## src/rtl/gates_bist_pkg.sv

```systemverilog
// Shared definitions for the gate-unit self-test controller.
//   state_t       : controller FSM states
//   NUM_VECS      : number of exhaustive {a,b} test vectors
//   LAST_VEC      : index of the final vector
//   expected_ops  : golden {and, or, not} result for a given a/b
//   count_ones3   : number of set bits in a 3-bit mismatch word
package gates_bist_pkg;

    typedef enum logic [2:0] {
        ST_IDLE,
        ST_APPLY,
        ST_SETTLE,
        ST_CHECK,
        ST_DONE
    } state_t;

    localparam int         NUM_VECS = 4;
    localparam logic [1:0] LAST_VEC = 2'(NUM_VECS - 1);

    // Bit order matches the comparison word: {and, or, not}.
    function automatic logic [2:0] expected_ops(input logic a, input logic b);
        return {a & b, a | b, ~a};
    endfunction

    function automatic logic [1:0] count_ones3(input logic [2:0] v);
        return {1'b0, v[0]} + {1'b0, v[1]} + {1'b0, v[2]};
    endfunction

endpackage

```

## src/rtl/gates.sv

```systemverilog
// Mux-based elementary gate unit under test.
//   a, b    : operand inputs
//   and_op  : a & b
//   or_op   : a | b
//   not_op  : ~a
module gates (
    input  logic a,
    input  logic b,
    output logic and_op,
    output logic or_op,
    output logic not_op
);

    // Each gate is built from a 2:1 mux selected by a.
    assign and_op = a ? b    : 1'b0;
    assign or_op  = a ? 1'b1 : b;
    assign not_op = a ? 1'b0 : 1'b1;

endmodule

```

## src/rtl/gates_bist_ctrl.sv

```systemverilog
// Built-in self-test controller for the gates unit. Walks all four {a,b}
// vectors, waits SETTLE_CYCLES after applying each one, compares the three
// gate outputs with the golden values and accumulates a per-vector fail mask
// and a total mismatch count.
//   clk        : rising-edge clock
//   rst        : synchronous active-high reset
//   start      : begin one pass (honoured only in IDLE)
//   fault_inj  : invert captured and_op during CHECK (checker self-test)
//   busy       : high in APPLY / SETTLE / CHECK
//   done       : one-cycle pulse at the end of a pass
//   pass       : last completed pass had no mismatches
//   fail_mask  : bit i set when vector i mismatched
//   err_cnt    : total mismatching output bits in the pass
//   cur_vec    : vector currently applied, {a,b} = cur_vec
module gates_bist_ctrl
    import gates_bist_pkg::*;
#(
    parameter int SETTLE_CYCLES = 2
) (
    input  logic       clk,
    input  logic       rst,
    input  logic       start,
    input  logic       fault_inj,
    output logic       busy,
    output logic       done,
    output logic       pass,
    output logic [3:0] fail_mask,
    output logic [3:0] err_cnt,
    output logic [1:0] cur_vec
);

    // Counter is loaded with one less than the dwell so SETTLE exits on zero.
    localparam logic [3:0] SETTLE_LOAD = (SETTLE_CYCLES > 0) ? 4'(SETTLE_CYCLES - 1) : 4'd0;
    localparam logic       NO_SETTLE   = (SETTLE_CYCLES == 0);

    state_t     state, next_state;
    logic [3:0] settle_cnt;

    logic       a, b;
    logic       and_op, or_op, not_op;
    logic [2:0] observed;
    logic [2:0] miss;
    logic [1:0] miss_cnt;
    logic [4:0] err_sum;

    // Gate inputs come straight from the registered vector index.
    assign a = cur_vec[1];
    assign b = cur_vec[0];

    gates u_gates (
        .a      (a),
        .b      (b),
        .and_op (and_op),
        .or_op  (or_op),
        .not_op (not_op)
    );

    always_comb begin
        observed = {and_op ^ fault_inj, or_op, not_op};
        miss     = observed ^ expected_ops(a, b);
        miss_cnt = count_ones3(miss);
        err_sum  = {1'b0, err_cnt} + {3'b000, miss_cnt};
    end

    always_ff @(posedge clk) begin
        if (rst) state <= ST_IDLE;
        else     state <= next_state;
    end

    always_comb begin
        next_state = state;
        busy       = 1'b0;
        done       = 1'b0;
        case (state)
            ST_IDLE: begin
                if (start) next_state = ST_APPLY;
            end
            ST_APPLY: begin
                busy       = 1'b1;
                next_state = NO_SETTLE ? ST_CHECK : ST_SETTLE;
            end
            ST_SETTLE: begin
                busy = 1'b1;
                if (settle_cnt == 4'd0) next_state = ST_CHECK;
            end
            ST_CHECK: begin
                busy       = 1'b1;
                next_state = (cur_vec == LAST_VEC) ? ST_DONE : ST_APPLY;
            end
            ST_DONE: begin
                done       = 1'b1;
                next_state = ST_IDLE;
            end
            default: next_state = ST_IDLE;
        endcase
    end

    always_ff @(posedge clk) begin
        if (rst) begin
            cur_vec    <= 2'd0;
            fail_mask  <= 4'd0;
            err_cnt    <= 4'd0;
            pass       <= 1'b0;
            settle_cnt <= 4'd0;
        end else begin
            case (state)
                ST_IDLE: begin
                    if (start) begin
                        cur_vec   <= 2'd0;
                        fail_mask <= 4'd0;
                        err_cnt   <= 4'd0;
                        pass      <= 1'b0;
                    end
                end
                ST_APPLY: settle_cnt <= SETTLE_LOAD;
                ST_SETTLE: begin
                    if (settle_cnt != 4'd0) settle_cnt <= settle_cnt - 4'd1;
                end
                ST_CHECK: begin
                    if (miss_cnt != 2'd0) begin
                        fail_mask[cur_vec] <= 1'b1;
                        // Cannot exceed 12 in practice; clamp rather than wrap.
                        err_cnt <= err_sum[4] ? 4'hF : err_sum[3:0];
                    end
                    if (cur_vec != LAST_VEC) cur_vec <= cur_vec + 2'd1;
                end
                ST_DONE: pass <= (err_cnt == 4'd0);
                default: ;
            endcase
        end
    end

endmodule

```

## config.mk

```make
export PLATFORM = ihp-sg13g2
export DESIGN_NAME = gates_bist_ctrl
export DESIGN_NICKNAME = d
export VERILOG_FILES = /design/src/rtl/gates_bist_pkg.sv /design/src/rtl/gates.sv /design/src/rtl/gates_bist_ctrl.sv
export SDC_FILE = /design/constraint.sdc
export NUM_CORES = 1
export LEC_CHECK = 0
export BUFFER_PORTS_ARGS = -buffer_cell sg13g2_buf_4
export CAP_MARGIN = 20
export CORE_AREA = 20 20 83 86
export CTS_CLUSTER_DIAMETER = 120
export CTS_CLUSTER_SIZE = 6
export DETAILED_ROUTE_END_ITERATION = 16
export DIE_AREA = 0 0 103 106
export GPL_ROUTABILITY_DRIVEN = 0
export PLACE_DENSITY = 0.76
export SYNTH_ARGS = -nofsm -noshare
export SYNTH_HDL_FRONTEND = slang
export SYNTH_SLANG_ARGS = --single-unit
```

## constraint.sdc

```tcl
create_clock -name clk -period 1.9 [get_ports clk]
set_clock_uncertainty 0.1 [all_clocks]
set_input_delay 0.38 -clock clk [delete_from_list [all_inputs] [get_ports clk]]
set_output_delay 0.38 -clock clk [all_outputs]
set_load 0.005 [all_outputs]
```

## ihp-sg13g2_excerpts/config.mk

```make
# From ihp-sg13g2/config.mk (excerpt)
# A value set with ?= is a default, which the design's own settings replace.
export DONT_USE_CELLS += \
sg13g2_lgcp_1 \
sg13g2_sighold \
sg13g2_slgcp_1 \
sg13g2_dfrbp_2
export MIN_ROUTING_LAYER    ?= Metal2
export MAX_ROUTING_LAYER    ?= Metal5
```

## ihp-sg13g2_excerpts/tech.lef

```lef
# From ihp-sg13g2/lef/sg13g2_tech.lef (excerpt)
LAYER Metal1
  TYPE ROUTING ;
  DIRECTION HORIZONTAL ;
  PITCH 0.42 ;
  WIDTH 0.16 ;
END Metal1
LAYER Metal2
  TYPE ROUTING ;
  DIRECTION VERTICAL ;
  PITCH 0.48 ;
  WIDTH 0.20 ;
END Metal2
LAYER Metal3
  TYPE ROUTING ;
  DIRECTION HORIZONTAL ;
  PITCH 0.42 ;
  WIDTH 0.20 ;
END Metal3
LAYER Metal4
  TYPE ROUTING ;
  DIRECTION VERTICAL ;
  PITCH 0.48 ;
  WIDTH 0.20 ;
END Metal4
LAYER Metal5
  TYPE ROUTING ;
  DIRECTION HORIZONTAL ;
  PITCH 0.42 ;
  WIDTH 0.20 ;
END Metal5
# From ihp-sg13g2/lef/sg13g2_stdcell.lef (excerpt)
SITE CoreSite
  CLASS CORE ;
  SIZE 0.48 BY 3.78 ;
END CoreSite
```

## ihp-sg13g2_excerpts/setRC.tcl

```tcl
# From ihp-sg13g2/setRC.tcl (excerpt)
# kohm/um and pF/um, for estimates until the routed wires are extracted.
set_layer_rc -layer Metal2 -resistance 2.53519E-03 -capacitance 1.69121E-04
set_layer_rc -layer Metal3 -resistance 1.54329E-03 -capacitance 1.82832E-04
set_layer_rc -layer Metal4 -resistance 6.31424E-04 -capacitance 1.66454E-04
set_layer_rc -layer Metal5 -resistance 6.84051E-04 -capacitance 8.57431E-05
set_wire_rc -signal -resistance 2.07259E-03 -capacitance 1.73072E-04
set_wire_rc -clock -resistance 2.48603E-03 -capacitance 1.44812E-04
```

## ihp-sg13g2_excerpts/cells.lib

```liberty
/* Excerpt of the cell library that the flow read, with its values unchanged. Cells: for some kinds
   of gate, the type with the most instances after synthesis of run 1. It also covers part of the
   worst setup path after layout of run 1. Some of that path's arcs have their delay table, with
   only the index points near the path's slews and loads. Other cells, attributes and tables are
   omitted. */
/* ihp-sg13g2/lib/sg13g2_stdcell_typ_1p20V_25C.lib */
library (sg13g2_stdcell_typ_1p20V_25C) {
  delay_model : table_lookup;
  capacitive_load_unit (1,pf);
  leakage_power_unit : "1pW";
  time_unit : "1ns";
  voltage_unit : "1V";
  nom_temperature : 25;
  nom_voltage : 1.2;
  operating_conditions (sg13g2_stdcell_typ_1p20V_25C) {
    process : 1;
    temperature : 25;
    voltage : 1.2;
  }
  lu_table_template (TIMING_DELAY_7x7ds1) {
    variable_1 : input_net_transition;
    variable_2 : total_output_net_capacitance;
  }
  cell (sg13g2_and2_1) {
    area : 9.072;
    pin (X) {
      direction : "output";
      function : "(A*B)";
      timing () {
        related_pin : "B";
        timing_sense : positive_unate;
        timing_type : combinational;
        cell_rise (TIMING_DELAY_7x7ds1) {
          index_1 ("0.0966, 0.174, 0.3294");
          index_2 ("0.001, 0.0234, 0.039");
          values ( \
            "0.101782, 0.171414, 0.21506", \
            "0.12286, 0.19369, 0.237393", \
            "0.153264, 0.226618, 0.270243" \
          );
        }
      }
    }
    pin (A) {
      direction : "input";
      capacitance : 0.00254256;
    }
    pin (B) {
      direction : "input";
      capacitance : 0.00253612;
    }
  }
  cell (sg13g2_buf_4) {
    area : 14.5152;
    pin (X) {
      direction : "output";
      function : "A";
      timing () {
        related_pin : "A";
        timing_sense : positive_unate;
        timing_type : combinational;
        cell_rise (TIMING_DELAY_7x7ds1) {
          index_1 ("0.0186, 0.0966");
          index_2 ("0.001, 0.0936");
          values ( \
            "0.0708627, 0.146472", \
            "0.112562, 0.189354" \
          );
        }
      }
    }
    pin (A) {
      direction : "input";
      capacitance : 0.00370215;
    }
  }
  cell (sg13g2_dfrbpq_1) {
    area : 48.9888;
    cell_leakage_power : 510.516;
    pin (Q) {
      direction : "output";
      function : "IQ";
      timing () {
        related_pin : "CLK";
        timing_sense : non_unate;
        timing_type : rising_edge;
        cell_fall (TIMING_DELAY_7x7ds1) {
          index_1 ("0.0186, 0.0966");
          index_2 ("0.039, 0.0648");
          values ( \
            "0.243731, 0.300859", \
            "0.281603, 0.338701" \
          );
        }
      }
    }
    pin (CLK) {
      direction : "input";
      capacitance : 0.00276968;
    }
    pin (D) {
      direction : "input";
      capacitance : 0.00141962;
    }
    pin (RESET_B) {
      direction : "input";
      capacitance : 0.00508666;
    }
    ff (IQ,IQN) {
      clear : "RESET_B'";
      clocked_on : "CLK";
      next_state : "D";
    }
  }
  cell (sg13g2_nor2_1) {
    area : 7.2576;
    cell_leakage_power : 82.9235;
    pin (Y) {
      direction : "output";
      function : "!(A+B)";
    }
    pin (A) {
      direction : "input";
      capacitance : 0.00304068;
    }
    pin (B) {
      direction : "input";
      capacitance : 0.00291906;
    }
  }
  cell (sg13g2_nor2_2) {
    area : 10.8864;
    pin (Y) {
      direction : "output";
      function : "!(A+B)";
      timing () {
        related_pin : "A";
        timing_sense : negative_unate;
        timing_type : combinational;
        cell_rise (TIMING_DELAY_7x7ds1) {
          index_1 ("0.0966, 0.174");
          index_2 ("0.001, 0.0234");
          values ( \
            "0.0627281, 0.136898", \
            "0.0745904, 0.16073" \
          );
        }
      }
    }
    pin (A) {
      direction : "input";
      capacitance : 0.00580332;
    }
    pin (B) {
      direction : "input";
      capacitance : 0.00560432;
    }
  }
  cell (sg13g2_o21ai_1) {
    area : 9.072;
    cell_leakage_power : 126.64;
    pin (Y) {
      direction : "output";
      function : "!((A1+A2)*B1)";
    }
    pin (A1) {
      direction : "input";
      capacitance : 0.00337155;
    }
    pin (A2) {
      direction : "input";
      capacitance : 0.0033406;
    }
    pin (B1) {
      direction : "input";
      capacitance : 0.00320963;
    }
  }
}
```

* After elaboration in Yosys (flattened, before gate mapping) *
Cells that the tools add are included.

word-level totals
  register bits after elaboration = 18
  latch bits = 0
  RAM bits = 0
  bits in read-only memories = 0
  input port bits = 4
  logic and storage cells = 69
  memories = 0

operators by class
  $add $sub $neg = 5
  $mul = 0
  divide/modulo/power cells = 0
  $lt $le $gt $ge = 2
  equal/unequal tests = 11
  shift operators = 0
  multiplexer cells = 24
  bitwise gates (word level) = 6
  reductions and logical operators = 15

operators by type and width
  cell                   number
  $pmux W4 S2            3
  $mux W4                5
  $ne A2 B2 Y1 const B   6
  $pmux W3 S4            1
  $mux W3                3
  $logic_not A4 Y1       2
  $reduce_bool A2 Y1     4
  $mux W1                7
  $eq A3 B2 Y1 const B   2
  $reduce_and A2 Y1      3
  $reduce_and A3 Y1      2
  $add A4 B2 Y5          1
  $mux W2                2
  $or A4 B4 Y4           1
  $pmux W2 S2            1
  $reduce_bool A4 Y1     1
  $sub A4 B1 Y4 const B  1
  $eq A3 B1 Y1 const B   1
  $eq A3 B3 Y1 const B   1
  $logic_not A3 Y1       1
  $lt A2 B3 Y1 const B   1
  $reduce_or A3 Y1       1
  $xor A3 B3 Y3          1
  $add A1 B1 Y2          1
  other kinds (11)       11

* Depth between registers and ports, before layout *
Gate-level depths: netlist of run 1.

  depth after elaboration = 9
  mapped depth = 6

* Modules after synthesis *
A second synthesis of run 1 with hierarchy kept.

unflattened totals
  cell total of the unflattened synthesis = 154
  area total of the unflattened synthesis = 2,130.0 um^2

by module, submodules not included
  module           instances  cells each  area each (um^2)
  gates_bist_ctrl  1          151         2,106.4
  gates            1          3           23.6

* Least setup slack after synthesis of run 1 *
OpenSTA, ideal clock, no wires.

  path type = input -> register
  from = input start
  to = register err_cnt[2]
  setup time = 0.118 ns
  data arrival time = 0.931 ns
  path slack = 0.751 ns
  stages on the path = 5
  buffers on the path = 1
  path through = nor2b_1 > a22oi_1 > buf_4 > or4_1 > and3_1

between the ends
  cells in the longest elaborated chain, start to end = 2

ends and longest elaborated chain
  element                             line                    RTL
  start, declared                     gates_bist_ctrl.sv:22   input logic start,
  $ne A2 B2 Y1 (no source line)       --
  $reduce_and A3 Y1 (no source line)  --
  end signal, assigned                gates_bist_ctrl.sv:123  err_cnt <= err_sum[4] ? 4'hF : err_sum[3:0];
  end, declared                       gates_bist_ctrl.sv:28   output logic [3:0] err_cnt,

No other way between the ends.
A chain may end at the register's enable or synchronous reset.

* Worst setup path after layout of run 1 *
  from = register state[1]
  to = output done

between the ends
  cells in the longest elaborated chain, start to end = 2

ends and longest elaborated chain
  element                 line                   RTL
  start, declared         gates_bist_ctrl.sv:36  state_t state, next_state;
  start signal, assigned  gates_bist_ctrl.sv:67  else state <= next_state;
  $eq A3 B3 Y1            gates_bist_ctrl.sv:74  case (state)
  $mux W1                 gates_bist_ctrl.sv:74
  end, declared           gates_bist_ctrl.sv:25  output logic done,

No other way between the ends.

* Cells and area after synthesis of run 1, for the excerpt's cell types *
cells by type
  library cell      number  total area (um^2)
  dfrbpq_1          18      881.8
  o21ai_1           10      90.7
  nor2_1            10      72.6
  and2_1            7       63.5
  buf_4             1       14.5
  nor2_2            1       10.9
  other types (19)  64      584.1
  all cells         111     1,718.1

* Slew, load and delay along the final worst setup path of run 1 *
With extracted wires. A load is pins plus wire; the timer also models wire resistance, so a delay can differ from the table's value at that load.

start of the path
  path type = register -> output
  clock arrival at the launching flip-flop = 0.1845 ns

arc by arc
  library cell  timing arc  edges         input wire delay (ns)  input slew (ns)  load capacitance (pF)  cell delay (ns)  arrival at the output (ns)
  dfrbpq_1      CLK to Q    rise to fall  0.0000                 0.0570           0.0400                 0.2640           0.4485
  nor2_2        A to Y      fall to rise  0.0006                 0.1274           0.0205                 0.1359           0.5850
  and2_1        B to X      rise to rise  0.0002                 0.1079           0.0110                 0.1358           0.7211
  buf_4         A to X      rise to rise  0.0001                 0.0589           0.0097                 0.0996           0.8208

at the end point
  data arrival time = 0.8209 ns
  required time = 1.4200 ns
  path slack = 0.5991 ns

==> results of run 1 <==
-- metrics by stage --
stage               cells   util  hold slack, ns
floorplan             128      -           0.173
global placement      142  0.539           0.187
detailed placement    142  0.539           0.200
CTS                   149  0.554           0.217
global route          149  0.554           0.228
finish                149  0.554           0.217
-- report_power, final --
group | internal, mW | switching [mW]
Combinational | 0.0542 | 0.0729
Sequential | 0.537 | 0.0172
Clock | 0.0554 | 0.0811
-- synthesized netlist by cell type (all sizes together) --
cell type   n  area [sq um]
and2        7          63.5
nor2       11          83.5
inv        10          54.4
mux2        1          18.1
nor4        4          43.5
a21oi       9          81.6
buf         5          59.9
and3        1          12.7
nor3        7          63.5
tiehi       1          7.26
dfrbpq     18           882
nand2       7          50.8
nand3       4          36.3
a22oi       3          32.5
nand2b      3          27.2
o21ai      10          90.7
nor2b       3          30.8
or4         1          14.5
a221oi      1          14.5
xor2        1          14.5
or2         4          36.3
-- layout make-up --
type                            count  area, sq um  area share
Tie cell                           18          131      0.0624
Clock buffer                        5         45.4      0.0217
Clock inverter                      2         10.9     0.00520
Multi-Input combinational cell     77          715       0.342
Timing Repair Buffer               19          254       0.121
Inverter                           10         54.4      0.0260
Sequential cell                    18          882       0.422
-- layout by cell type, fill, tap and decap left out, drive strengths merged, types with 4 or more instances in the layout --
cell type   n
tiehi      18
buf        24
o21ai      10
nor3        7
inv        12
or2         4
nand2       7
nand3       4
nor4        4
and2        7
dfrbpq     18
nor2       11
a21oi       9
-- state kept, by name, indices dropped and copies added, names as in the netlist --
name / count
fail_mask: 4
settle_cnt: 4
state: 3
err_cnt: 4
pass: 1
cur_vec: 2
-- path summary, 6_finish.rpt --
kind                                                  from                         end  cells after the start
worst max-delay path                 state[1]$_SDFFE_PP0P_                        done                      3
worst min-delay path            settle_cnt[3]$_SDFFE_PP0P_  settle_cnt[3]$_SDFFE_PP0P_                      2
worst max register to register       state[1]$_SDFFE_PP0P_     err_cnt[2]$_SDFFE_PP0P_                      5
worst min register to register  settle_cnt[3]$_SDFFE_PP0P_  settle_cnt[3]$_SDFFE_PP0P_                      2
-- cell families (layout without fill, tap and decap cells) --
kind of cell    Yosys count  count (layout)
mux                       1               1
other cells               1              18
buf+inv                  15              36
flops                    18              18
simple gates             52              52
compound gates           23              23
xor+xnor                  1               1
-- per-layer routing --
layer   GRT usage  up-vias
Metal4          0        0
Metal2      0.107      341
Metal5          0        -
Metal3     0.0642       12
Metal1          -      443
-- critical path: stages, from the launching register on --
cell and delay, ns:
sg13g2_dfrbpq_1 0.26, sg13g2_nor2_2 0.14, sg13g2_and2_1 0.14, sg13g2_buf_4 0.10
==> flow_metrics.py, run 1 <==
metrics = {
    "placement": {
        "post_dp_cell_area_sq_um": 2040,
        "placement.setup.worst_slack_ns": 0.503,
        "io_buffers": 16,
        "hpwl_mm": 2.31,
    },
    "cts": {
        "tritoncts_clock_tree": "done",
        "cts_root_buf": "sg13g2_buf_2",
        "worst_setup_hold_path_clk_slew_ns": 0.06,
        "worstSkewPairLatency_ns": 0.18,
        "cts.path.max_buffers": 2,
        "sinks_on_the_clock_net": 18,
        "htree_levels": 2,
        "cts_resized": 0,
        "cts.repair_timing.setup_buffer_count": 0,
        "cts.hold.buffers_added": 0,
        "numCtsBuffers": 5,
    },
    "logic_synthesis": {
        "synth_simple_gate_area_share": 0.269,
        "synth_compound_area_frac": 0.128,
        "synthCells": 111,
        "synth_cell_types": 25,
        "syn_area_sq_um": 1720,
        "synth_seq_area_share": 0.513,
        "muxShareOfSynthArea": 0.0106,
        "synthXorXnorAreaFrac": 0.00845,
        "postSynthRegisterBits": 18,
        "synth_comb_area_leader": "simple AND/OR/NAND/NOR gates",
        "yosys_warnings": 1,
        "synthesis.area_per_instance_sq_um": 15.5,
    },
    "floorplanning": {
        "fp.dieArea_sq_um": 10900,
        "std_cell_rows": 16,
        "die-width_um": 103,
        "die_y_um": 106,
        "start_util": 0.455,
        "floorplan.core_area_sq_um": 3770,
        "well_tap_count": 0,
        "num_io_pins": 17,
    },
    "finish": {
        "final_nets": 153,
        "syn_to_final_growth_pct": 21.8,
        "antenna-diode-count": 0,
        "design_area_sq_um": 2090,
        "nFillCells": 228,
        "drive_above_1_share": 0.154,
    },
    "detailed_routing": {
        "vias": 796,
        "vias_per_cell": 5.34,
        "metal3WireLength_mm": 1.25,
        "detail_route_antenna_nets": 0,
        "drtIter0Drc": 52,
        "drcViolationCount": 0,
        "wire_per_inst_um": 19.4,
        "wirelength_metal2_mm": 1.59,
        "routed_wl_mm": 2.89,
        "firstDrtPassIters": 4,
        "wl_metal4_um": 55,
        "maxUsedRoutingLayer": "Metal4",
    },
    "worst_setup_path": {
        "crit_fanout": 7,
        "worstPathArrival_ns": 0.82,
        "critical_path_class": "reg -> out",
        "setup.reg_to_reg.worst_slack_ns": 0.66,
        "worst-endpoint-required_ns": 1.42,
        "start_kind": "flop",
        "end_kind": "primary output",
    },
    "timing": {
        "tightest_slew_ns": 0.275,
        "report.final.setup_viol": 0,
        "fanout_violations": 0,
        "final.min_clock_period_ns": 1.30,
        "setup_ws_ns": 0.599,
        "period_share": 0.685,
        "rsz0062_at_grt": "false",
        "finalMaxSlewViolations": 0,
        "fmax_mhz": 769,
        "max-slew-margin-rel": 0.890,
        "fin_tns_setup_ns": 0,
        "hold_viol": 0,
    },
    "grt": {
        "antenna_found_initial": 0,
        "globalRoute.totalOverflow": 0,
        "grt_max_degree": 9,
        "globalRouteTotalUtil": 0.0411,
        "grt_pass1_wl_mm": 4.86,
        "first_global_vias": 840,
    },
    "flow_run": {
        "maxCapViolCount": 0,
    },
    "power_and_ir_drop": {
        "max-vdd-ir-drop_v": 0.00329,
        "report.power.total_mw": 0.818,
        "power_density_nw_per_um2": 391,
        "leakage_nw": 112,
    },
    "hold_path": {
        "min-delay-path-class": "reg -> reg",
    },
    "outcome": {
        "result_of_the_run": "complete, no violations",
    },
}
(Power assumes the default switching activity.)
==> run 2: changes to the inputs <==
==> constraint.sdc (replaced) <==
create_clock -name clk -period 1.2 [get_ports clk]
set_clock_uncertainty 0.1 [all_clocks]
set_input_delay 0.24 -clock clk [delete_from_list [all_inputs] [get_ports clk]]
set_output_delay 0.24 -clock clk [all_outputs]
set_load 0.005 [all_outputs]
==> run 2 against run 1 <==
Compared with the run above: worst hold slack worse by 0.11 ns; cell count increased by 0.67%; wire length rose by 1.2%; combinational power rose by 65%; critical endpoint unchanged; highest routed layer is now Metal5; setup slack lost 0.49 ns; critical path depth did not move; final area is 0.87% higher; global-route usage up 0.18 points; die area did not move; clock power grew 58%; via count increased by 5.5%; clock-buffer cell count unchanged.
==> flow_metrics.py, run 2 (synthesis gave the netlist of run 1 again) <==
metrics = {
    "worst_setup_path": {
        "end_kind": "primary output",
        "crit-reg2reg-launch": "state[1]$_SDFFE_PP0P_",
        "critical_path_class": "reg -> out",
        "worstPathArrival_ns": 0.75,
        "crit_fanout": 7,
        "start_kind": "flop",
        "worst-endpoint-required_ns": 0.86,
        "setup.reg_to_reg.worst_slack_ns": 0.14,
        "crit_path_launch": "state[0]$_SDFFE_PP0P_",
    },
    "hold_path": {
        "min-delay-path-class": "in -> reg",
        "start_point_of_the_worst_min_delay_path": "rst",
    },
    "timing": {
        "fanout_violations": 0,
        "fin_tns_setup_ns": 0,
        "final.min_clock_period_ns": 1.09,
        "hold_viol": 0,
        "tightest_slew_ns": 0.286,
        "fmax_mhz": 914,
        "finalMaxSlewViolations": 0,
        "max-slew-margin-rel": 0.886,
        "report.final.setup_viol": 0,
        "rsz0062_at_grt": "false",
        "period_share": 0.912,
    },
    "floorplanning": {
        "die_y_um": 106,
        "die-width_um": 103,
        "floorplan.core_area_sq_um": 3770,
        "start_util": 0.455,
        "well_tap_count": 0,
        "std_cell_rows": 16,
        "fp.dieArea_sq_um": 10900,
        "num_io_pins": 17,
    },
    "finish": {
        "layout_common_cells": "18 x sg13g2_tiehi, 17 x sg13g2_dfrbpq_1, 16 x sg13g2_buf_4",
        "final_nets": 154,
        "finalNonFillerCells": 150,
        "syn_to_final_growth_pct": 22.8,
        "nFillCells": 225,
        "layout.cells.most_common": "sg13g2_tiehi",
        "area.sequential_sq_um": 884,
        "antenna-diode-count": 0,
        "largestRegisters": "err_cnt: 4 flops, fail_mask: 4 flops, settle_cnt: 4 flops",
        "area_used_by_multi_input_combinational_logic_sq_um": 722,
        "drive_above_1_share": 0.180,
    },
    "cts": {
        "worstSkewPairLatency_ns": 0.19,
        "numCtsBuffers": 5,
        "cts_root_buf": "sg13g2_buf_2",
        "htree_levels": 2,
        "cts.path.max_buffers": 2,
        "worst_setup_hold_path_clk_slew_ns": 0.06,
        "sinks_on_the_clock_net": 18,
        "tritoncts_clock_tree": "done",
        "cts.hold.buffers_added": 0,
    },
    "detailed_routing": {
        "vias": 840,
        "drcViolationCount": 0,
        "drtIter0Drc": 59,
        "wire_per_inst_um": 19.5,
        "firstDrtPassIters": 4,
        "metal3WireLength_mm": 1.28,
        "routed_wl_mm": 2.92,
        "detail_route_antenna_nets": 0,
        "vias_per_cell": 5.60,
        "wl_metal4_um": 80,
        "wirelength_metal2_mm": 1.56,
    },
    "placement": {
        "io_buffers": 16,
        "hpwl_mm": 2.34,
        "numPlacedInstances": 143,
    },
    "grt": {
        "grt_pass1_wl_mm": 4.95,
        "antenna_found_initial": 0,
        "globalRouteTotalUtil": 0.0430,
        "first_global_vias": 835,
        "grt_max_degree": 9,
        "globalRoute.totalOverflow": 0,
    },
    "power_and_ir_drop": {
        "report.power.total_mw": 1.30,
        "leakage_nw": 111,
        "power_density_nw_per_um2": 618,
        "max-vdd-ir-drop_v": 0.00533,
    },
    "flow_run": {
        "maxCapViolCount": 0,
    },
    "outcome": {
        "result_of_the_run": "complete, no violations",
    },
}
[run 2: cell types whose count changed in the layout (fill, tap and decap cells not counted), sizes merged]
cell	delta
buf	+1
[run 2: path summary, 6_finish.rpt]
path,endpoint,cells past startpoint
hold reg to reg,settle_cnt[3]$_SDFFE_PP0P_,2
setup / recovery,done,3
setup reg to reg,fail_mask[2]$_SDFFE_PP0P_,5
hold / removal,settle_cnt[1]$_SDFFE_PP0P_,2
[run 2: critical path: stages, from the launching register on]
cell and delay (ns):
sg13g2_dfrbpq_2 0.23, sg13g2_nor2_2 0.12, sg13g2_and2_1 0.13, sg13g2_buf_4 0.10
[run 2: cell type report]
| cell class | count | area share |
|---|---|---|
| Sequential cell | 18 | 0.419 |
| Tie cell | 18 | 0.0619 |
| Timing Repair Buffer | 20 | 0.125 |
| Clock buffer | 5 | 0.0215 |
| Multi-Input combinational cell | 77 | 0.342 |
| Clock inverter | 2 | 0.00516 |
| Inverter | 10 | 0.0258 |
[run 2: what timing repair did]
action | CTS | global route
setup buffers | 0 | 0
resized for setup | 0 | 3
endpoints found under the setup margin | 0 | 3
[run 2: metrics by stage]
| stage | utilization | cell area, sq um | setup slack (ns) | hold WS [ns] |
|---|---|---|---|---|
| 3_5_place_dp | 0.542 | 2040 | 0.0739 | 0.202 |
| 4_1_cts | 0.557 | 2100 | 0.0615 | 0.0986 |
| 6_report | 0.559 | 2110 | 0.105 | 0.105 |
| 5_1_grt | 0.559 | 2110 | 0.0276 | 0.0937 |
| 2_1_floorplan | - | 1840 | 0.170 | 0.173 |
| 3_3_place_gp | 0.542 | 2040 | 0.0915 | 0.187 |
[run 2: report_power, final]
part           switching (mW)  internal [mW]  total, mW
logic                   0.119         0.0906      0.210
clock network           0.129         0.0877      0.216
registers              0.0265          0.852      0.879
total                   0.274           1.03       1.30
[run 2: layer usage]
layer | part of all wire | GRT usage
Metal5 | 0.00068 | 0
Metal3 | 0.44 | 0.0635
Metal4 | 0.027 | 0
Metal2 | 0.53 | 0.116
==> run 3: changes to the inputs <==
--- a/config.mk
+++ b/config.mk
@@ -5,6 +5,7 @@
 export SDC_FILE = /design/constraint.sdc
 export NUM_CORES = 1
 export LEC_CHECK = 0
+export ABC_AREA = 1
 export BUFFER_PORTS_ARGS = -buffer_cell sg13g2_buf_4
 export CAP_MARGIN = 20
 export CORE_AREA = 20 20 83 86
@@ -13,7 +14,7 @@
 export DETAILED_ROUTE_END_ITERATION = 16
 export DIE_AREA = 0 0 103 106
 export GPL_ROUTABILITY_DRIVEN = 0
-export PLACE_DENSITY = 0.76
+export PLACE_DENSITY = 0.74
 export SYNTH_ARGS = -nofsm -noshare
 export SYNTH_HDL_FRONTEND = slang
 export SYNTH_SLANG_ARGS = --single-unit
==> run 3 against run 2 <==
Compared with the run above: first-iteration DRC count down 34%; final area down 2.9%; critical path depth up 3; core utilization down 1.6 points; cell count down 0.67%; synthesized cell count unchanged; sequential power down 2.4%; die area unchanged; register-to-register slack worse by 0.02 ns; wire length down 6.3%; sequential cell count unchanged; area after synthesis down 4.1%; critical endpoint is now fail_mask[0]$_SDFFE_PP0P_; largest cell class unchanged.
==> flow_metrics.py, run 3 <==
metrics = {
    "outcome": {
        "result_of_the_run": "complete, no violations",
    },
    "worst_setup_path": {
        "worstPathArrival_ns": 1.04,
        "crit-reg2reg-launch": "state[0]$_SDFFE_PP0P_",
        "crit_path_launch": "state[0]$_SDFFE_PP0P_",
        "start_kind": "flop",
        "worst-endpoint-required_ns": 1.15,
        "critical_path_class": "reg -> reg",
        "crit_fanout": 7,
        "end_kind": "flop",
    },
    "cts": {
        "htree_levels": 2,
        "cts_root_buf": "sg13g2_buf_2",
        "cts.hold.buffers_added": 0,
        "sinks_on_the_clock_net": 18,
        "tritoncts_clock_tree": "done",
        "cts_resized": 0,
        "cts.path.max_buffers": 2,
        "worstSkewPairLatency_ns": 0.19,
        "cts.repair_timing.setup_buffer_count": 0,
        "worst_setup_hold_path_clk_slew_ns": 0.06,
        "numCtsBuffers": 5,
    },
    "grt": {
        "grt_max_degree": 9,
        "grt_pass1_wl_mm": 4.60,
        "globalRoute.totalOverflow": 0,
        "first_global_vias": 788,
        "globalRouteTotalUtil": 0.0392,
        "antenna_found_initial": 0,
    },
    "logic_synthesis": {
        "synth_largest_type_area_fraction": 0.535,
        "synthesis.area_per_instance_sq_um": 14.8,
        "synthFlopType": "sg13g2_dfrbpq_1",
        "synthCells": 111,
        "synth_top_cell_by_area": "sg13g2_dfrbpq_1",
        "postSynthRegisterBits": 18,
        "synth_cell_types": 20,
        "synth_seq_area_share": 0.535,
        "syn_area_sq_um": 1650,
        "synth.top_cells.by_area": "sg13g2_dfrbpq_1 54%, sg13g2_a21oi_1 9.4%, sg13g2_nand2_1 7.9%",
        "yosys_warnings": 1,
        "ys_top_cells_by_count": "18 x sg13g2_dfrbpq_1, 18 x sg13g2_nand2_1, 17 x sg13g2_a21oi_1",
    },
    "detailed_routing": {
        "drcViolationCount": 0,
        "wire_per_inst_um": 18.4,
        "drtIter0Drc": 39,
        "firstDrtPassIters": 4,
        "vias_per_cell": 5.24,
        "routed_wl_mm": 2.74,
        "detail_route_antenna_nets": 0,
        "vias": 781,
    },
    "timing": {
        "fin_worst_hold_slack_ns": 0.100,
        "period_share": 0.903,
        "report.final.setup_viol": 0,
        "rsz0062_at_grt": "false",
        "max-slew-margin-rel": 0.917,
        "finalMaxSlewViolations": 0,
        "tightest_slew_ns": 0.207,
        "fin_tns_setup_ns": 0,
        "final.min_clock_period_ns": 1.08,
        "fmax_mhz": 923,
        "hold_viol": 0,
        "fanout_violations": 0,
    },
    "finish": {
        "design_area_sq_um": 2050,
        "nFillCells": 228,
        "final_nets": 153,
        "antenna-diode-count": 0,
        "syn_to_final_growth_pct": 24.3,
        "drive_above_1_share": 0.181,
        "layout_common_cells": "18 x sg13g2_nand2_1, 18 x sg13g2_dfrbpq_1, 18 x sg13g2_tiehi",
        "largestRegisters": "err_cnt: 4 flops, fail_mask: 4 flops, settle_cnt: 4 flops",
    },
    "power_and_ir_drop": {
        "power_density_nw_per_um2": 598,
        "leakage_nw": 115,
        "report.power.total_mw": 1.23,
        "max-vdd-ir-drop_v": 0.00406,
    },
    "flow_run": {
        "maxCapViolCount": 0,
    },
    "placement": {
        "hpwl_mm": 2.20,
        "io_buffers": 16,
        "post_dp_cell_area_sq_um": 1990,
    },
    "hold_path": {
        "start_point_of_the_worst_min_delay_path": "rst",
        "min-delay-path-class": "in -> reg",
    },
    "floorplanning": {
        "num_io_pins": 17,
        "floorplan.core_area_sq_um": 3770,
        "std_cell_rows": 16,
        "start_util": 0.437,
        "well_tap_count": 0,
        "fp.dieArea_sq_um": 10900,
        "die-width_um": 103,
        "die_y_um": 106,
    },
}
-- run 3: final timing paths --
path / endpoint / slack (ns) / cells past startpoint
hold reg to reg: settle_cnt[3]$_SDFFE_PP0P_ / 0.18 / 2
setup reg to reg: fail_mask[0]$_SDFFE_PP0P_ / 0.12 / 6
hold / removal: err_cnt[1]$_SDFFE_PP0P_ / 0.10 / 2
setup / recovery: fail_mask[0]$_SDFFE_PP0P_ / 0.12 / 6
-- run 3: where the power goes --
group	switching [mW]	internal (mW)	total, mW
Sequential	0.0157	0.842	0.858
Combinational	0.0887	0.0566	0.145
Clock	0.134	0.0879	0.222
-- run 3: metal layers --
metal / wire length [um] / part of all wire / global-route usage / vias to the layer above
Metal1: - / - / - / 429
Metal3: 1170 / 0.43 / 0.0566 / 12
Metal5: 0 / 0 / 0 / -
Metal4: 28 / 0.010 / 0 / 0
Metal2: 1540 / 0.56 / 0.108 / 340
-- run 3: final cells by class --
cell class              count  area [sq um]  share of cell area
tie cells                  18           131              0.0638
clock inverters             2          10.9             0.00531
repair buffers             17           240               0.117
multi-input cells          75           662               0.323
flip-flops and latches     18           882               0.430
clock buffers               5          45.4              0.0221
inverters                  14          78.0              0.0381
-- run 3: logic make-up after synthesis --
logic type,Yosys count,synth area share
AND/OR/NAND/NOR,54,0.276
AO/OA/AOI/OAI,19,0.106
flip-flops,18,0.535
buffers and inverters,17,0.0606
XOR/XNOR,2,0.0176
other,1,0.00441
-- run 3: worst max-delay path, cell delays in order (launching register included) --
cell             delay [ns]
sg13g2_dfrbpq_1        0.22
sg13g2_nand2_2         0.09
sg13g2_nor2_2          0.11
sg13g2_nand2_1         0.14
sg13g2_nand2_2         0.10
sg13g2_nand3b_1        0.10
sg13g2_a21oi_1         0.08
-- run 3: metrics by stage --
stage	worst slack (ns)	utilization	instances
global placement	0.156	0.527	142
floorplan	0.282	-	128
global route	0.00200	0.543	149
CTS	0.0683	0.542	149
detailed placement	0.127	0.527	142
finish	0.116	0.543	149
